**src/rtl/and3_rr_arbiter.sv**
```systemverilog
// and3_rr_arbiter: round-robin arbiter that shares one 3-input AND evaluation
// unit among three requesters.
// The sequence IDLE -> GRANT -> RESULT runs once per granted operation.
// Optional feature macro: AND3_ARB_CNT_EN
//   defined     : eval_cnt counts completed evaluations and wraps.
//   not defined : there are no counter flops and eval_cnt is tied to 0.
module and3_rr_arbiter #(
  parameter int CNT_W = 8
) (
  input  logic             clk,
  input  logic             rst,
  input  logic [2:0]       req,
  input  logic [2:0]       opnd0,
  input  logic [2:0]       opnd1,
  input  logic [2:0]       opnd2,
  output logic [2:0]       gnt,
  output logic [2:0]       done,
  output logic             o,
  output logic             busy,
  output logic [CNT_W-1:0] eval_cnt
);

  typedef enum logic [1:0] {
    IDLE   = 2'd0,
    GRANT  = 2'd1,
    RESULT = 2'd2
  } state_t;

  state_t     state_q, state_d;
  logic [1:0] last_q, last_d;      // most recent winner
  logic [1:0] winner_q, winner_d;  // requester owning the current operation
  logic [2:0] opnd_q, opnd_d;      // operands latched at grant
  logic       o_q, o_d;

  logic [1:0] last_eff;
  logic [1:0] prio1, prio2;
  logic [1:0] win_idx;
  logic [2:0] win_opnd;

  // Adds two indices modulo 3; the inputs are always in the range 0..2.
  function automatic logic [1:0] mod3_add(input logic [1:0] a, input logic [1:0] b);
    logic [2:0] s;
    s = {1'b0, a} + {1'b0, b};
    if (s >= 3'd3) s = s - 3'd3;
    return s[1:0];
  endfunction

  // Pick the first requester in the order last+1, last+2, last.
  always_comb begin
    // An illegal pointer value of 3 is treated as 2.
    last_eff = (last_q == 2'd3) ? 2'd2 : last_q;
    prio1    = mod3_add(last_eff, 2'd1);
    prio2    = mod3_add(last_eff, 2'd2);
    if (req[prio1])      win_idx = prio1;
    else if (req[prio2]) win_idx = prio2;
    else                 win_idx = last_eff;
    case (win_idx)
      2'd0:    win_opnd = opnd0;
      2'd1:    win_opnd = opnd1;
      default: win_opnd = opnd2;
    endcase
  end

  // Next-state and datapath-update logic for the sequencer.
  always_comb begin
    // NOTE: every signal written here gets a default first so that no path
    // leaves it unassigned, which would infer a latch.
    state_d  = state_q;
    last_d   = last_q;
    winner_d = winner_q;
    opnd_d   = opnd_q;
    o_d      = o_q;
    case (state_q)
      IDLE: begin
        if (|req) begin
          state_d  = GRANT;
          last_d   = win_idx;
          winner_d = win_idx;
          opnd_d   = win_opnd;
        end
      end
      GRANT: begin
        state_d = RESULT;
        o_d     = &opnd_q;
      end
      RESULT: begin
        state_d = IDLE;
      end
      default: begin
        state_d = IDLE;
      end
    endcase
  end

  // State and datapath registers with synchronous reset.
  always_ff @(posedge clk) begin
    // NOTE: sequential state uses non-blocking assignments, so every register
    // samples the values from before this edge, whatever the statement order.
    if (rst) begin
      state_q  <= IDLE;
      last_q   <= 2'd2;
      winner_q <= 2'd0;
      opnd_q   <= 3'b000;
      o_q      <= 1'b0;
    end else begin
      state_q  <= state_d;
      last_q   <= last_d;
      winner_q <= winner_d;
      opnd_q   <= opnd_d;
      o_q      <= o_d;
    end
  end

  assign gnt  = (state_q == GRANT)  ? (3'b001 << winner_q) : 3'b000;
  assign done = (state_q == RESULT) ? (3'b001 << winner_q) : 3'b000;
  assign o    = o_q;
  assign busy = (state_q != IDLE);

`ifdef AND3_ARB_CNT_EN
  logic [CNT_W-1:0] cnt_q, cnt_d;

  // Count each completed evaluation on the RESULT -> IDLE edge; wraps naturally.
  always_comb begin
    cnt_d = cnt_q;
    if (state_q == RESULT) cnt_d = cnt_q + CNT_W'(1);
  end

  // Evaluation counter register.
  always_ff @(posedge clk) begin
    if (rst) cnt_q <= '0;
    else     cnt_q <= cnt_d;
  end

  assign eval_cnt = cnt_q;
`else
  assign eval_cnt = '0;
`endif

endmodule

```
**config.mk**
```make
export PLATFORM = asap7
export DESIGN_NAME = and3_rr_arbiter
export DESIGN_NICKNAME = d
export VERILOG_FILES = /design/src/rtl/and3_rr_arbiter.sv
export SDC_FILE = /design/constraint.sdc
export NUM_CORES = 1
export LEC_CHECK = 0
export BUFFER_PORTS_ARGS = -buffer_cell BUFx2_ASAP7_75t_R
export CAP_MARGIN = 10
export CORE_AREA = 1 1 5.4 5.6
export CORNER = BC
export DETAILED_ROUTE_END_ITERATION = 10
export DIE_AREA = 0 0 6.4 6.6
export PLACE_DENSITY = 0.76
export SLEW_MARGIN = 15
export SYNTH_ARGS = -nofsm -noshare
export SYNTH_HDL_FRONTEND = slang
export SYNTH_SLANG_ARGS = --single-unit
```
**constraint.sdc**
```tcl
# times in ps, capacitances in fF
create_clock -name clk -period 150 [get_ports clk]
set_input_delay 0 -clock clk [delete_from_list [all_inputs] [get_ports clk]]
set_output_delay 0 -clock clk [all_outputs]
set_load 0.5 [all_outputs]
```
==> results of run 1 <==
==> cells in the mapped netlist (2+ instances only) <==
cell type  instances  area (µm²)
AO21x1             3       0.262
BUFx2              8       0.583
NAND2x1            7       0.612
AO221x1            3       0.437
OA211x2            3       0.350
DFFHQNx1           9        2.62
AND2x2             2       0.175
BUFx6f             2       0.292
INVx1              8       0.350
AO32x1             2       0.233
AND3x1            12        1.05
NOR2x1             4       0.350
==> flip-flops by register name, indices dropped and copies added, names as in the netlist <==
name / cells
last_q: 2
o: 1
opnd_q: 3
state_q: 2
winner_q: 1
==> cell usage in the layout (no fill, tap or decap) <==
cell type,Yosys,routed
AND2x2,2,2
AND3x1,12,12
AO21x1,3,3
AO21x2,1,1
AO221x1,3,3
AO32x1,2,2
BUFx2,8,28
BUFx3,1,7
DFFHQNx1,9,9
INVx1,8,8
NAND2x1,7,7
NAND2x2,1,1
NAND3x1,1,1
NOR2x1,4,4
OA211x2,3,3
OA21x2,1,1
OAI21x1,1,1
OR2x4,1,1
OR3x1,1,1
OR5x1,1,1
TIELOx1,1,8
==> per-stage QoR <==
step           area (µm²)  instances  total power, mW
2_1_floorplan        8.70         80            0.193
3_3_place_gp         10.7        128            0.209
3_5_place_dp         10.7        128            0.210
4_1_cts              11.2        135            0.277
5_1_grt              11.3        136            0.286
6_report             11.3        136            0.277
==> cells by family (layout without fill, tap and decap cells) <==
group,Yosys count,count (layout),share of synthesized area (%)
simple gates,30,30,33.5
buf+inv,19,43,15.6
compound gates,14,14,19.1
flops,9,9,31.3
other cells,1,8,0.521
==> layer usage <==
layer,vias to the layer above,part of all wire [%],wire length [µm]
M7,-,0,0
M6,0,0,0
M5,0,5.0,8
M4,9,13,20
M3,48,43,68
M2,323,38,61
M1,296,-,-
==> area by class of cell <==
| class | instances | share of cell area, % |
|---|---|---|
| Multi-Input combinational cell | 44 | 39.0 |
| Sequential cell | 9 | 23.2 |
| Timing Repair Buffer | 31 | 20.8 |
| Tap cell | 32 | 8.24 |
| Inverter | 8 | 3.09 |
| Tie cell | 8 | 3.09 |
| Clock buffer | 4 | 2.57 |
==> report_power, final <==
group / switching [mW] / internal [mW]
Clock: 0.0326 / 0.0353
Combinational: 0.0404 / 0.0517
Sequential: 0.0120 / 0.105
==> worst max-delay path: stages (launching register included) <==
cell	delay, ps
DFFHQNx1	50
OR3x1	28
NAND3x1	20
AND3x1	20
OA211x2	19
==> timing repair <==
| action | CTS | global route |
|---|---|---|
| hold endpoints to repair | 3 | 0 |
| endpoints found under the setup margin | 0 | 3 |
| hold buffers | 3 | 0 |
| setup buffers | 0 | 1 |
==> worst min path at each step <==
| stage | start | end | slack, ps | cells past startpoint |
|---|---|---|---|---|
| after floorplan | rst | o | -4 | 1 |
| after global placement | rst | state_q[0] | 15 | 2 |
| after detailed placement | rst | state_q[0] | 15 | 2 |
| after CTS | opnd1[1] | opnd_q[1] | 0.6 | 3 |
| after global routing | opnd1[1] | opnd_q[1] | 0.3 | 3 |
| final | opnd1[1] | opnd_q[1] | 0.4 | 3 |
==> summary.txt, run 1 <==
Outcome
  – Outcome: completed

Timing
  – Skew final: 1.19 ps
  – Final Setup Violations: 0
  – WHS: 0.433 ps
  – RSZ-0062 raised after global routing: false
  – Worst-margin pin slew: 39.9 ps
  – Final hold viol count: 0
  – Final Critical Period: 144 ps
  – Crit share post-route: 96.3%
  – Final TNS setup: 0 ps
  – Max-slew headroom: 87.5%
  – FMAX: 6920 MHz
  – Max Slew Vio Count: 0
  – Final Worst Setup Slack: 5.51 ps

Run
  – Max_cap viols: 0

Pwr
  – Static leakage: 6.54 nW
  – VDD IR-drop max: 5.41 mV
  – PwrDens: 24500 nW/µm²

Finish
  – Area overhead of the layout relative to synthesis: 34.9%
  – Layout Nets: 119
  – Share of layout cells above drive strength 1: 42.3%
  – Fillers: 126
  – Ant diodes: 0
  – Fin util: 60.0%
  – Area of the multi-input gates: 4.42 µm²
  – Register area: 2.62 µm²

Synthesis
  – Synthesized area per cell: 0.115 µm²
  – FF+latch count, synth: 9
  – Ys async rst share: 0%
  – Sequential fraction of the synthesis area: 31.3%
  – Ys Warns: 1
  – Prevailing post-synth register cell: DFFHQNx1
  – Post-Syn Instances: 73
  – Post-synth cell types: 22
  – Mapped Area: 8.40 µm²

Die
  – CORE AREA: 18.9 µm²
  – Chip height: 6.60 µm
  – I/O pin cnt: 30
  – Num rows: 16
  – Die W: 6.40 µm
  – Die ar.: 42.2 µm²
  – Initial Util: 44.4%

Worst setup path
  – Critical Path Start Type: flop
  – Crit end category: flop
  – Critical Path Sink: opnd_q[2]
  – CP Data Required Time: 171 ps
  – Crit Path Class: reg -> reg
  – R2r setup slk: 6 ps
  – Reg-to-reg endpoint: opnd_q[2]
  – Critical Path AT: 166 ps
  – Worst r2r src: last_q[0]
  – CP max FO: 5
  – R2R depth: 4
  – Critical path origin: last_q[0]

GRT
  – Largest net degree at the start of global routing: 8
  – GR M2 Demand/Resource: 11.0%
  – M4 Use GR: 2.75%
  – Total Routing Usage GR: 5.07%
  – GR Layer Usage M3: 8.56%
  – First-pass GRT wire length: 280 µm
  – Global route hottest layer: M2
  – Remaining global-route overflow: 0
  – Vias in the first global route: 691

Clock network
  – Clk buf depth: 2
  – Root Buffer: BUFx2
  – Clk sinks: 9
  – CTS H-tree depth: 1
  – Worst-Skew Late Latency: 28 ps
  – CTS buffer count: 3
  – Cells resized by post-CTS repair: 0
  – Reg clk slew, reported paths: 13 ps
  – CTS tree: done

Routing
  – First-pass DRT Iterations: 2
  – Avg WL per Cell: 1.17 µm
  – Drt initial violations: 9
  – Total Wirelength: 159 µm
  – Drc violations: 0
  – DR vias: 676
  – Via density per instance: 4.97
  – Antenna Nets Post-Route: 0

Placement
  – Post-DP HPWL: 139 µm
  – # port buffers: 21
  – Pre-CTS WS: 1.13 ps
  – Gpl congestion: 0.479

Hold path
  – Worst Hold Class: in -> reg
(Power assumes the default switching activity.)
==> run 2: changes to the inputs <==
--- a/config.mk
+++ b/config.mk
@@ -7,11 +7,12 @@
 export LEC_CHECK = 0
 export BUFFER_PORTS_ARGS = -buffer_cell BUFx2_ASAP7_75t_R
 export CAP_MARGIN = 10
-export CORE_AREA = 1 1 5.4 5.6
+export CORE_AREA = 1 1 5.3 5.5
 export CORNER = BC
+export CTS_BUF_LIST = BUFx8_ASAP7_75t_R
 export DETAILED_ROUTE_END_ITERATION = 10
-export DIE_AREA = 0 0 6.4 6.6
-export PLACE_DENSITY = 0.76
+export DIE_AREA = 0 0 6.3 6.5
+export PLACE_DENSITY = 0.79
 export SLEW_MARGIN = 15
 export SYNTH_ARGS = -nofsm -noshare
 export SYNTH_HDL_FRONTEND = slang
==> run 2 against run 1 <==
Effect of this change:
- sequential power barely moved
- combinational power grew 6.5%
- fmax decreased by 0.43%
- clock skew is 0.42 ps lower
==> summary.txt, run 2 (synthesis gave the netlist of run 1 again) <==
Routing
  – Antenna Nets Post-Route: 0 (unchanged)
  – Total Wirelength: 171 µm (+7.5%)
  – First-pass DRT Iterations: 2 (unchanged)
  – Via density per instance: 5.01 (+0.74%)
  – Drc violations: 0 (unchanged)
  – Drt initial violations: 20 (+11)
  – Avg WL per Cell: 1.22 µm (+4.5%)
  – DR vias: 701 (+3.7%)

Worst setup path
  – Crit end category: flop
  – Critical Path AT: 168 ps (+2 ps)
  – CP peak stage delay: 48 ps (about the same)
  – Critical Path Start Type: flop
  – Slowest-stage cell, CP: DFFHQNx1
  – CP max FO: 5 (unchanged)
  – Crit Path Class: reg -> reg
  – Crit path cell chain: OR3x1 -> NAND3x1 -> AND3x1 -> OA211x2
  – CP Data Required Time: 173 ps (about the same)

Timing
  – Final Critical Period: 145 ps (+0.617 ps)
  – Skew final: 0.765 ps (-0.422 ps)
  – Max Slew Vio Count: 0 (unchanged)
  – Crit share post-route: 96.7% (+0.41 points)
  – Final Setup Violations: 0 (unchanged)
  – Final Worst Setup Slack: 4.89 ps (-0.617 ps)
  – Final TNS setup: 0 ps (unchanged)
  – Worst-margin pin slew: 42.3 ps (+2.33 ps)
  – FMAX: 6890 MHz (-0.43%)
  – Final hold viol count: 0 (unchanged)
  – RSZ-0062 raised after global routing: false
  – Max-slew headroom: 86.8% (-0.73 points)
  – WHS: 4.36 ps (+3.92 ps)

Finish
  – Fillers: 117 (-7.1%)
  – Area of the multi-input gates: 4.42 µm² (unchanged)
  – Max FFs per register: 3 (unchanged)
  – Commonest non-fill, non-tap cell in the layout: BUFx2
  – Register area: 2.62 µm² (unchanged)
  – Most flops, register: opnd_q
  – Most frequent cells in the layout: BUFx2, AND3x1, INVx1, DFFHQNx1, BUFx3
  – Ant diodes: 0 (unchanged)
  – Layout Nets: 123 (+3.4%)
  – Top flop regs: opnd_q: 3 flops, last_q: 2 flops, state_q: 2 flops
  – Area overhead of the layout relative to synthesis: 42.0%
  – Share of layout cells above drive strength 1: 43.5% (+1.2 points)

GRT
  – First-pass GRT wire length: 295 µm (+5.4%)
  – GR M2 Demand/Resource: 10.3% (-0.70 points)
  – Largest net degree at the start of global routing: 8 (unchanged)
  – Total Routing Usage GR: 5.75% (+0.68 points)
  – Vias in the first global route: 748 (+8.2%)
  – Remaining global-route overflow: 0 (unchanged)
  – Global route hottest layer: M3
  – M4 Use GR: 3.40% (+0.65 points)
  – GR Layer Usage M3: 10.8% (+2.3 points)

Clock network
  – CTS tree: done
  – Cells resized by post-CTS repair: 0 (unchanged)
  – Worst-Skew Late Latency: 32 ps (+4 ps)
  – Clk sinks: 9 (unchanged)
  – CTS buffer count: 3 (unchanged)
  – Clk buf depth: 2 (unchanged)
  – CTS H-tree depth: 1 (unchanged)
  – Reg clk slew, reported paths: 8 ps (-5 ps)
  – Root Buffer: BUFx8

Placement
  – # port buffers: 21 (unchanged)
  – Post-DP HPWL: 142 µm (+2.3%)
  – Pre-CTS WS: 1.23 ps (+0.104 ps)
  – Gpl congestion: 0.478 (-0.19%)

Die
  – CORE AREA: 18.4 µm² (-2.5%)
  – Die ar.: 41.0 µm² (-3.1%)
  – Initial Util: 45.6% (+1.1 points)
  – Die W: 6.30 µm (-1.6%)
  – I/O pin cnt: 30 (unchanged)
  – Chip height: 6.50 µm (-1.5%)
  – Num rows: 16 (unchanged)

Run
  – Max_cap viols: 0 (unchanged)

Hold path
  – Worst Hold Class: in -> reg

Pwr
  – Static leakage: 7.11 nW (+8.6%)
  – PwrDens: 28800 nW/µm² (+17%)
  – VDD IR-drop max: 7.41 mV (+37%)
  – Power Total: 0.343 mW (+24%)

Outcome
  – Outcome: completed
## run 2: cell types whose count changed in the layout (fill, tap and decap cells not counted)
cell | previous run | this run
BUFx8 | 0 | 3
BUFx2 | 28 | 26
BUFx3 | 7 | 9
INVx1 | 8 | 9
## run 2: layout make-up
| cell class | count | share of cell area (%) |
|---|---|---|
| timing repair buffer | 35 | 22.5 |
| multi-input combinational | 44 | 37.0 |
| clock buffer | 3 | 4.40 |
| tie | 8 | 2.93 |
| tap | 32 | 7.82 |
| inverter | 8 | 2.93 |
| clock inverter | 1 | 0.367 |
| sequential | 9 | 22.0 |
## run 2: repair_timing
action	in CTS	in global routing
gates cloned	0	0
endpoints found under the hold margin	8	0
pin swaps	0	0
hold buffers	5	0
endpoints found under the setup margin	3	3
setup buffers	1	1
## run 2: final timing paths
| path | start | to | slack (ps) | cells after the start |
|---|---|---|---|---|
| setup reg to reg | last_q[0] | opnd_q[2] | 5 | 4 |
| setup / recovery | last_q[0] | opnd_q[2] | 5 | 4 |
| hold reg to reg | o | o | 49 | 2 |
| hold / removal | opnd0[0] | opnd_q[0] | 4 | 3 |
## run 2: power breakdown
| group | total (mW) | switching [mW] | internal, mW |
|---|---|---|---|
| Sequential | 0.117 | 0.0111 | 0.106 |
| Clock | 0.128 | 0.0361 | 0.0916 |
| Combinational | 0.0982 | 0.0431 | 0.0551 |
## run 2: critical path, delay by kind of cell, from the launching register on
kind,cells,cell delay (ps)
AO/OA/AOI/OAI,1,19
flip-flops,1,48
AND/OR/NAND/NOR,3,68
## run 2: metrics by stage
| stage | instances | utilization, % | instance area [µm²] |
|---|---|---|---|
| after floorplan | 80 | - | 8.70 |
| after global placement | 129 | 58.7 | 10.8 |
| after detailed placement | 129 | 58.7 | 10.8 |
| after CTS | 139 | 64.2 | 11.8 |
| after global routing | 140 | 64.7 | 11.9 |
| final | 140 | 64.7 | 11.9 |
## run 2: routing by layer
layer,share of wire (%),wire (µm),vias to the layer above
M1,-,-,304
M2,37,63,347
M3,46,79,37
M4,9.9,17,13
M5,5.8,10,0
M6,0,0,0
M7,0,0,-
==> run 3: changes to the inputs <==
==> config.mk (replaced) <==
export PLATFORM = asap7
export DESIGN_NAME = and3_rr_arbiter
export DESIGN_NICKNAME = d
export VERILOG_FILES = /design/src/rtl/and3_rr_arbiter.sv
export SDC_FILE = /design/constraint.sdc
export NUM_CORES = 1
export LEC_CHECK = 0
export ABC_AREA = 1
export BUFFER_PORTS_ARGS = -buffer_cell BUFx2_ASAP7_75t_R
export CAP_MARGIN = 10
export CORE_AREA = 1 1 5.5 5.7
export CORNER = BC
export CTS_BUF_LIST = BUFx8_ASAP7_75t_R
export DETAILED_ROUTE_END_ITERATION = 10
export DIE_AREA = 0 0 6.5 6.7
export PLACE_DENSITY = 0.8
export SLEW_MARGIN = 20
export SYNTH_ARGS = -nofsm -noshare
export SYNTH_HDL_FRONTEND = slang
export SYNTH_SLANG_ARGS = --single-unit
==> run 3 against run 2 <==
Effect of this change:
- the flow now finishes with violations (setup timing)
- clock-buffer cell count did not move
- sequential share of layout area fell by 3.6 points
- global-route usage rose by 0.32 points
- setup slack got worse by 11 ps
- wire length rose by 8.2%
- fmax fell by 7.3%
- die area rose by 6.3%
- total power rose by 14%
- critical path depth rose by 3
- core utilization rose by 5.7 points
- design area rose by 20%
- register-to-register slack got worse by 11 ps
==> summary.txt, run 3 <==
Outcome
  – Outcome: finished with violations
  – Failing checks: setup timing

Die
  – Die ar.: 43.6 µm² (+6.3%)
  – CORE AREA: 20.3 µm² (+10%)
  – Num rows: 17 (+1)
  – Die W: 6.50 µm (+3.2%)
  – I/O pin cnt: 30 (unchanged)
  – Chip height: 6.70 µm (+3.1%)
  – Initial Util: 47.9% (+2.3 points)

Timing
  – Max-slew headroom: 85.9% (-0.90 points)
  – WHS: 0.229 ps (-4.13 ps)
  – FMAX: 6390 MHz (-7.3%)
  – Final Setup Violations: 5 (+5)
  – Crit share post-route: 104% (+7.6 points)
  – Final Critical Period: 157 ps (+11.5 ps)
  – RSZ-0062 raised after global routing: true
  – Worst-margin pin slew: 45.2 ps (+2.90 ps)
  – Final hold viol count: 0 (unchanged)
  – Skew final: 0.819 ps (+0.0537 ps)
  – Max Slew Vio Count: 0 (unchanged)
  – Final Worst Setup Slack: -6.57 ps (-11.5 ps)

Routing
  – Total Wirelength: 185 µm (+8.2%)
  – M3 wire len: 88 µm (+11%)
  – DR vias: 791 (+13%)
  – Drc violations: 0 (unchanged)
  – First-pass DRT Iterations: 3 (+1)
  – Wire length on M2: 60 µm (-4.8%)
  – Antenna Nets Post-Route: 0 (unchanged)
  – M4 wire length: 18 µm (+5.9%)
  – Avg WL per Cell: 1.13 µm (-7.6%)
  – Via density per instance: 4.82 (-3.7%)
  – Drt initial violations: 4 (-80%)

Finish
  – Area overhead of the layout relative to synthesis: 47.0%
  – Share of layout cells above drive strength 1: 44.6% (+1.1 points)
  – Finished Layout Cells: 164 (+17%)
  – Top flop regs: opnd_q: 3 flops, last_q: 2 flops, state_q: 2 flops
  – Commonest non-fill, non-tap cell in the layout: BUFx2
  – Max FFs per register: 3 (unchanged)
  – Most flops, register: opnd_q
  – Ant diodes: 0 (unchanged)
  – Most frequent cells in the layout: BUFx2, INVx1, NOR2x1
  – Layout Nets: 145 (+18%)

Worst setup path
  – Crit Path Class: reg -> reg
  – R2r setup slk: -7 ps (-11 ps)
  – CP Data Required Time: 173 ps (about the same)
  – Crit path buf inv count: 2 (+2)
  – Crit path max-delay family: flip-flops
  – Reg-to-reg endpoint: winner_q[1]
  – Crit end category: flop
  – Worst r2r src: last_q[1]
  – CP max FO: 8 (+3)
  – Critical Path Start Type: flop
  – Crit path cell chain: BUFx6f -> AND2x4 -> AOI21x1 -> AOI21x1 -> BUFx6f -> OR2x2 -> AOI21x1
  – R2R depth: 7 (+3)
  – Worst path most repeated cell: AOI21x1
  – CP peak stage delay: 39 ps (-9 ps)
  – Critical Path AT: 179 ps (+11 ps)
  – Slowest-stage cell, CP: DFFHQNx1

Clock network
  – Reg clk slew, reported paths: 8 ps (about the same)
  – Clk buf depth: 2 (unchanged)
  – Root Buffer: BUFx8
  – Clk sinks: 9 (unchanged)
  – CTS H-tree depth: 1 (unchanged)
  – CTS tree: done
  – Worst-Skew Late Latency: 32 ps (about the same)
  – CTS buffer count: 3 (unchanged)

Synthesis
  – Largest area contributor in the netlist: DFFHQNx1
  – Post-Syn Instances: 87 (+19%)
  – FF+latch count, synth: 9 (unchanged)
  – Area contributors post-synth: DFFHQNx1, NOR2x1, AOI21x1
  – Sequential fraction of the synthesis area: 26.9% (-4.3 points)
  – Ys async rst share: 0% (unchanged)
  – Share of the synthesized area in the top cell type: 26.9% (-4.3 points)
  – Synthesized area per cell: 0.112 µm² (-2.7%)
  – Ys Warns: 1 (unchanged)
  – Mapped Area: 9.74 µm² (+16%)
  – Post-synth cell types: 22 (unchanged)
  – Prevailing post-synth register cell: DFFHQNx1
  – Most instantiated cells after synthesis: INVx1, NOR2x1, BUFx2, DFFHQNx1, AOI21x1

Hold path
  – Hold Path Sink: opnd_q[2]
  – Worst hold path startpoint: opnd0[2]
  – Worst Hold Class: in -> reg
  – Worst hold path cell count: 4 (+1)

Placement
  – # port buffers: 21 (unchanged)
  – Post-DP HPWL: 142 µm (about the same)
  – Gpl congestion: 0.475 (-0.65%)
  – Placed insts: 146 (+13%)
  – Pre-CTS WS: -11.7 ps (-12.9 ps)

Pwr
  – VDD IR-drop max: 8.16 mV (+10%)
  – Static leakage: 8.46 nW (+19%)
  – Power Total: 0.390 mW (+14%)
  – PwrDens: 27200 nW/µm² (-5.4%)

Run
  – Max_cap viols: 0 (unchanged)

GRT
  – Largest net degree at the start of global routing: 9 (+1)
  – First-pass GRT wire length: 327 µm (+11%)
  – Remaining global-route overflow: 0 (unchanged)
  – Total Routing Usage GR: 6.07% (+0.32 points)
  – Vias in the first global route: 830 (+11%)
[run 3: worst max-delay path by stage]
stage,from,endpoint,slack [ps],cells after the start
after detailed placement,last_q[1],opnd_q[2],-12,7
after global placement,last_q[1],opnd_q[1],-9,7
after floorplan,last_q[0],opnd_q[0],-9,7
after global routing,last_q[1],opnd_q[1],-12,7
final,last_q[1],winner_q[1],-7,7
after CTS,last_q[1],opnd_q[1],-7,7
[run 3: per-layer routing]
metal  global-route usage (%)  share of wire (%)  up-vias
M5                       4.62                9.2        0
M4                       3.79                9.7       20
M1                          -                  -      351
M2                       9.45                 32      378
M6                          0                  0        0
M7                          0                  0        -
M3                       12.2                 48       42
[run 3: final cells by class]
type | count | area, µm²
Fill cell | 128 | 6.01
Multi-Input combinational cell | 54 | 5.80
Timing Repair Buffer | 42 | 3.37
Sequential cell | 9 | 2.64
Tap cell | 34 | 0.991
Inverter | 13 | 0.598
Clock buffer | 3 | 0.525
Tie cell | 8 | 0.350
Clock inverter | 1 | 0.0437
[run 3: through the flow]
stage	utilization, %	instance area (µm²)	TNS [ps]
detailed placement	61.5	12.5	-54.1
CTS	70.4	14.3	-26.3
global route	70.4	14.3	-58.0
floorplan	-	10.1	-46.3
finish	70.4	14.3	-28.7
global placement	61.5	12.5	-44.7
[run 3: worst min-delay path: cells and delay by family]
kind	cells	cell delay (ps)
compound gates	1	7
buf+inv	2	23
simple gates	1	12
[run 3: kinds of logic after synthesis]
group | after synthesis | share of synthesized area [%]
AO/OA/AOI/OAI | 18 | 19.8
buffers and inverters | 23 | 14.2
flip-flops | 9 | 26.9
other | 1 | 0.449
AND/OR/NAND/NOR | 36 | 38.6
[run 3: where the power goes]
part / switching, mW / internal, mW / leakage, nW
Clock: 0.0363 / 0.0917 / 0.473
Combinational: 0.0730 / 0.0726 / 6.51
Sequential: 0.00893 / 0.107 / 1.47
Total: 0.118 / 0.272 / 8.46
[run 3: what timing repair did]
action / 4_1_cts / 5_1_grt
hold endpoints to repair: 8 / 0
hold buffers: 12 / 0
cloned: 0 / 0
gates resized for setup: 2 / 1
setup buffers: 2 / 0
setup endpoints to repair: 6 / 9
pin swaps: 4 / 4
